File: config.mk
export PLATFORM = ihp-sg13g2
export DESIGN_NAME = memoria_instrucciones
export DESIGN_NICKNAME = d
export VERILOG_FILES = /design/src/rtl/memoria_instrucciones_pkg.sv /design/src/rtl/memoria_instrucciones.sv
export SDC_FILE = /design/constraint.sdc
export NUM_CORES = 2
export LEC_CHECK = 0
export ABC_AREA = 1
export BUFFER_PORTS_ARGS = -buffer_cell sg13g2_buf_2
export CORE_UTILIZATION = 40
export DETAILED_ROUTE_END_ITERATION = 8
export HOLD_SLACK_MARGIN = 0.08
export PLACE_DENSITY = 0.61
export SLEW_MARGIN = 0
export SYNTH_ARGS = -nofsm -noshare
export SYNTH_HDL_FRONTEND = slang
export SYNTH_SLANG_ARGS = --single-unit
File: constraint.sdc
create_clock -name clk -period 1.84 [get_ports clk]
set_input_delay 0.184 -clock clk [delete_from_list [all_inputs] [get_ports clk]]
set_output_delay 0.184 -clock clk [all_outputs]
set_load 0.1 [all_outputs]
File: src/rtl/memoria_instrucciones_pkg.sv
// -----------------------------------------------------------------------------
// imem_pkg
// Shared constants for the RV32I instruction memory:
//   NOP_WORD       - canonical RV32I NOP (addi x0,x0,0), used as fill value
//   DEFAULT_LEN    - number of words in the built-in program
//   DEFAULT_IMAGE  - the built-in program, word 0 at byte address 0
//   default_word() - default content of any word index (program or NOP fill)
// -----------------------------------------------------------------------------
package imem_pkg;

  localparam logic [31:0] NOP_WORD    = 32'h0000_0013;
  localparam int unsigned DEFAULT_LEN = 14;

  // Built-in program. The tail word at byte 48 is "jal x0,0" (spin in place),
  // followed by a NOP at byte 52.
  localparam logic [31:0] DEFAULT_IMAGE [DEFAULT_LEN] = '{
    32'h0050_0093,  // 0x00
    32'h00A0_0113,  // 0x04
    32'h0020_81B3,  // 0x08
    32'h4011_0233,  // 0x0C
    32'h0020_F2B3,  // 0x10
    32'h0020_E333,  // 0x14
    32'h0030_2023,  // 0x18
    32'h0000_2383,  // 0x1C
    32'h0071_8463,  // 0x20
    32'h0010_0413,  // 0x24
    32'h0020_A4B3,  // 0x28
    32'h0020_C533,  // 0x2C
    32'h0000_006F,  // 0x30
    32'h0000_0013   // 0x34
  };

  // Default content for word index idx: program word if inside the image,
  // otherwise the supplied fill value.
  function automatic logic [31:0] default_word(input int unsigned idx,
                                               input logic [31:0] fill);
    if (idx < DEFAULT_LEN) begin
      return DEFAULT_IMAGE[idx];
    end
    return fill;
  endfunction

endpackage

File: src/rtl/memoria_instrucciones.sv
// -----------------------------------------------------------------------------
// memoria_instrucciones
// Word-organised instruction memory for the single-cycle RV32I fetch stage.
// Combinational read from the PC byte address, synchronous program-load port,
// synchronous reset that restores the built-in program image.
//
// Ports:
//   clk        in   system clock, rising edge
//   reset      in   synchronous active-high, reloads the default image
//   address    in   byte address from the PC
//   inst       out  instruction word at address (NOP_WORD when out of range)
//   prog_we    in   program-load write enable
//   prog_addr  in   byte address for the load write (bits [1:0] ignored)
//   prog_data  in   word to write
//   addr_err   out  address is outside 0 .. 4*DEPTH-1
//   misaligned out  address[1:0] != 0
// -----------------------------------------------------------------------------
module memoria_instrucciones
  import imem_pkg::*;
#(
  parameter int unsigned DEPTH    = 64,
  parameter int unsigned ADDR_W   = 32,
  parameter int unsigned DATA_W   = 32,
  parameter logic [DATA_W-1:0] NOP_FILL = DATA_W'(imem_pkg::NOP_WORD)
) (
  input  logic              clk,
  input  logic              reset,
  input  logic [ADDR_W-1:0] address,
  output logic [DATA_W-1:0] inst,
  input  logic              prog_we,
  input  logic [ADDR_W-1:0] prog_addr,
  input  logic [DATA_W-1:0] prog_data,
  output logic              addr_err,
  output logic              misaligned
);

  localparam int unsigned IDX_W = $clog2(DEPTH);
  // Lowest byte-address bit above the word index; any set bit from here up
  // means the address lies beyond the stored words.
  localparam int unsigned HI_LSB = IDX_W + 2;

  typedef logic [DATA_W-1:0] mem_t [DEPTH];

  // Full default memory content, used both for power-up and for reset.
  function automatic mem_t default_mem();
    mem_t m;
    for (int unsigned i = 0; i < DEPTH; i++) begin
      m[i] = DATA_W'(default_word(i, 32'(NOP_FILL)));
    end
    return m;
  endfunction

  // Declaration initialiser gives the power-up image, so fetch works before
  // the first reset.
  mem_t mem_q = default_mem();

  logic [IDX_W-1:0] rd_idx;
  logic             rd_in_range;
  logic [IDX_W-1:0] wr_idx;
  logic             wr_in_range;
  logic             unused_prog_lsb;

  assign rd_idx      = address[IDX_W+1:2];
  assign rd_in_range = (address[ADDR_W-1:HI_LSB] == '0);
  assign wr_idx      = prog_addr[IDX_W+1:2];
  assign wr_in_range = (prog_addr[ADDR_W-1:HI_LSB] == '0);

  // Byte offset of the load address carries no meaning for word writes.
  assign unused_prog_lsb = ^prog_addr[1:0];

  // Reset beats a simultaneous load; out-of-range loads are dropped.
  always_ff @(posedge clk) begin
    if (reset) begin
      for (int unsigned i = 0; i < DEPTH; i++) begin
        mem_q[i] <= DATA_W'(default_word(i, 32'(NOP_FILL)));
      end
    end else if (prog_we && wr_in_range) begin
      mem_q[wr_idx] <= prog_data;
    end
  end

  // Read path is purely combinational with no write-through: a word written
  // this cycle appears only after the edge.
  always_comb begin
    inst = NOP_FILL;
    if (rd_in_range) begin
      inst = mem_q[rd_idx];
    end
  end

  assign addr_err   = ~rd_in_range;
  assign misaligned = |address[1:0];

endmodule

# --- After elaboration in Yosys (flattened, before gate mapping) ---
# Memories as Yosys holds them, arrays and structs flattened.
# Index checks and enable logic that the tools add are counted.
# W data, S select, Z words.
classes:
  mux: 9
  bitwise: 1
  reduce_logical: 5
op_table:
  columns: ["cell", "count"]
  rows:
  - ["$mux W32", 2]
  - ["$logic_not A24 Y1", 2]
  - ["$reduce_or A32 Y1", 1]
  - ["$mux W1", 6]
  - ["$mux W6", 1]
  - ["$reduce_or A2 Y1", 1]
  - ["$logic_and A1 B1 Y1", 1]
  - ["$not A1 Y1", 1]
word_totals:
  out_inout_bits: 34
  register_bits: 0
  ramBits: 2048
  input_bits: 99
  memories: 1
  word_cells: 16
memory_table:
  columns: ["name", "depth", "word_bits", "rd", "rd_ports_with_merged_regs", "wr", "line_no", "source"]
  rows:
  - ["mem_q", 64, 32, 1, 0, 64, "memoria_instrucciones.sv:55", "mem_t mem_q = default_mem();"]

# --- Depth between registers and ports, before layout ---
depth:
  word_depth: 7
  mapped_depth: 14
  ltp_nobuf: 10

# --- Worst setup path before layout ---
# No wires, ideal clock.
synth_path:
  path_kind: "input port to output port"
  from: "input port address[10]"
  to: "output port inst[21]"
  n_path_buf: 3
  required_ns: 1.656
  path_stages: 7
  setup_slack_ns: -0.153
  t_arrival_ns: 1.809
  cell_sequence: "nor4_1 > and2_1 > nand3_1 > buf_1 > buf_2 > buf_1 > a21oi_1"
synth_between:
  elab_chain_cells: 2
synth_lines:
  columns: ["element", "line_no", "source"]
  rows:
  - ["start, declared", "memoria_instrucciones.sv:28", "input logic [ADDR_W-1:0] address,"]
  - ["$logic_not A24 Y1", "memoria_instrucciones.sv:64", "assign rd_in_range = (address[ADDR_W-1:HI_LSB] == '0);"]
  - ["$mux W32", "memoria_instrucciones.sv:86", "if (rd_in_range) begin"]
  - ["end, declared", "memoria_instrucciones.sv:29", "output logic [DATA_W-1:0] inst,"]
# Every way passes these cells.

==> impl_metrics.py <==
metrics = {
    "place": {
        "postPlaceCellArea_um2": 233000,
        "place_ws_ns": -1.21,
        "port_buffers": 130,
        "hpwlAfterDp_um": 434000,
        "gp_congestion": 0.528,
        "place_inst": 17100,
    },
    "hold_path": {
        "hold_path_depth": 3,
        "hold_end": "mem_q[30][28]",
        "hp-class": "input pin to flip-flop",
        "min_from": "prog_data[28]",
    },
    "pwr": {
        "max-vdd-ir-drop_mv": 35.9,
        "p_per_area_nw_per_um2": 431,
        "leakage_uw": 18.2,
    },
    "route": {
        "wl_per_cell_um": 31.8,
        "dr.pass1.iters": 6,
        "drt-initial-drc-count": 6401,
        "viasPerCell": 5.58,
        "vias": 97900,
        "ant_nets": 0,
        "drc": 0,
        "wl_um": 558000,
    },
    "timing": {
        "worst_slew_pin_slew_ns": 0.587,
        "setup_viol": 33,
        "finalCritPeriodShare_pct": 136,
        "fmax_mhz": 399,
        "fin_skew_ns": 0,
        "relSlewSlack_pct": 76.6,
        "rsz0062_at_grt": "yes",
        "drv_fanout": 4,
        "fin_ws_ns": -0.669,
        "slew_violations": 0,
        "hold_viol": 0,
        "period_needed_ns": 2.51,
    },
    "floorplan": {
        "n_tap_cell": 0,
        "core_um2": 517000,
        "rows": 190,
        "die-area_um2": 570000,
        "initial_core_util_pct": 40.1,
        "die_h_um": 755,
        "io_pins": 133,
        "die-width_um": 755,
    },
    "layout": {
        "drive_above_1_share_pct": 13.8,
        "largest_reg_flops": 2048,
        "syn_to_final_growth_pct": 20.9,
        "layout_commonest_cell": "tiehi",
        "regMostFlops": "mem_q",
        "most-common-layout-cells": "2048 x tiehi, 2033 x dfrbpq_1, 2005 x o21ai_1",
        "nNetsFinal": 17600,
        "fin_cells": 17500,
        "reg_top3": "mem_q (2048)",
        "fin_area_um2": 251000,
    },
    "synth": {
        "yosysSeqAreaShare_pct": 48.3,
        "synthDistinctLibCells": 26,
        "yosys_register_bits": 2048,
        "syn_inst": 13700,
        "yosys_warnings": 1,
        "syn-cell-area_um2": 208000,
        "avgSynthCellArea_um2": 15.1,
    },
    "clock_tree": {
        "cts_root_buffer": "buf_16",
        "cts.sinks": 2048,
        "numCtsBuffers": 337,
        "path_clk_slew_ns": 0.02,
        "clk-insertion-delay-late_ns": 0.46,
        "h-tree-depth": 6,
        "cts_tree": "built",
        "clock_path_buffers": 4,
    },
    "grt": {
        "grt_overflow_total": 0,
        "grt_max_degree": 17,
        "grt_util_all_layers_pct": 12.2,
        "first_global_vias": 97300,
        "grt_pass1_wl_um": 790000,
        "antenna_found_initial": 18,
    },
    "critical_path": {
        "r2r_start": "mem_q[52][13]",
        "cp-end-kind": "flip-flop",
        "cp_slowest_cell": "dfrbpq_1",
        "r2r-end": "mem_q[52][13]",
        "crit_path_frequent_cell": "buf_1",
        "reg2reg_depth": 32,
        "cp.arrival_ns": 2.85,
        "path_max_fanout": 2,
        "cp-start-kind": "flip-flop",
        "r2r_setup_slack_ns": -0.67,
        "crit_required_ns": 2.18,
        "critical-path-max-stage-delay_ns": 0.17,
        "critPathKind": "flip-flop to flip-flop",
    },
    "run": {
        "max-cap-violations": 0,
    },
    "run_status": {
        "outcome": "complete, but fails checks",
        "violations": "max-fanout violations, negative setup slack",
    },
}
==> how the worst max path moves through the flow <==
stage,start,end,slack [ns],cells after the start
floorplan,address[10],inst[21],-0.15,7
global placement,address[4],inst[11],-1.11,18
detailed placement,address[3],inst[23],-1.21,15
CTS,mem_q[52][23],inst[23],-0.71,11
global route,mem_q[52][23],inst[23],-0.83,11
finish,mem_q[52][13],mem_q[52][13],-0.67,32
==> logic make-up after synthesis <==
family,count (synthesis),synth area share [%]
AO/OA/AOI/OAI,2352,10.3
other,1,0.00350
AND/OR/NAND/NOR,6179,25.3
flip-flops,2048,48.3
buffers and inverters,3120,16.1
==> where the power goes <==
| group | switching [uW] | internal (uW) | total, uW |
|---|---|---|---|
| registers | 0.00000699 | 59500 | 59500 |
| logic | 4770 | 2600 | 7380 |
| clock network | 14500 | 26700 | 41200 |
| total | 19300 | 88800 | 108000 |
==> cells in the mapped netlist (all sizes together) <==
cell    number  area (um^2)
a21o         2         25.4
a21oi      342         3100
a22oi        3         32.5
and2         3         27.2
buf       1266        23300
dfrbpq    2048       100000
inv       1854        10100
nand2     1819        13400
nand2b    1905        17300
nand3     1543        14000
nand3b      25          318
nor2       853         7080
nor2b        5         45.4
nor3        16          160
nor4         9         98.0
o21ai     2005        18200
or2          1         9.07
tiehi        1         7.26
==> routing by layer <==
layer | vias to the layer above | global-route usage, % | routed length (um)
Metal1 | 50100 | - | -
Metal2 | 44800 | 27.4 | 264000
Metal3 | 3012 | 21.1 | 263000
Metal4 | 72 | 0.445 | 27300
Metal5 | - | 0.198 | 2960
==> worst max-delay path: cells and delay by family (launching register included) <==
kind            cells  cell delay (ns)
flops               1             0.17
compound gates      1             0.05
buf+inv            31             2.16
==> cell type report <==
| class | instances | area (um^2) |
|---|---|---|
| fillers | 30400 | 266000 |
| clock buffers | 337 | 15300 |
| multi-input cells | 8531 | 74400 |
| tie cells | 2048 | 14900 |
| diodes | 20 | 109 |
| flip-flops and latches | 2048 | 100000 |
| inverters | 1854 | 10300 |
| repair buffers | 2710 | 35600 |
==> repair_timing <==
| action | CTS | global route |
|---|---|---|
| hold endpoints to repair | 324 | 0 |
| pin swaps | 173 | 128 |
| gates cloned | 0 | 0 |
| setup buffers | 96 | 18 |
| setup endpoints to repair | 32 | 34 |
| hold buffers | 30 | 0 |
| resized for setup | 214 | 105 |
==> per-stage QoR <==
step | hold WS, ns | utilization [%] | setup TNS (ns) | power (uW)
global route | 0.0903 | 48.5 | -17.98 | 110000
floorplan | 0.276 | - | -1.34 | 64100
CTS | 0.0940 | 48.4 | -14.93 | 108000
finish | 0.210 | 48.5 | -10.59 | 108000
global placement | 0.286 | 45.1 | -22.63 | 67100
detailed placement | 0.288 | 45.1 | -31.31 | 67100
Power figures use the tool's default switching activity.
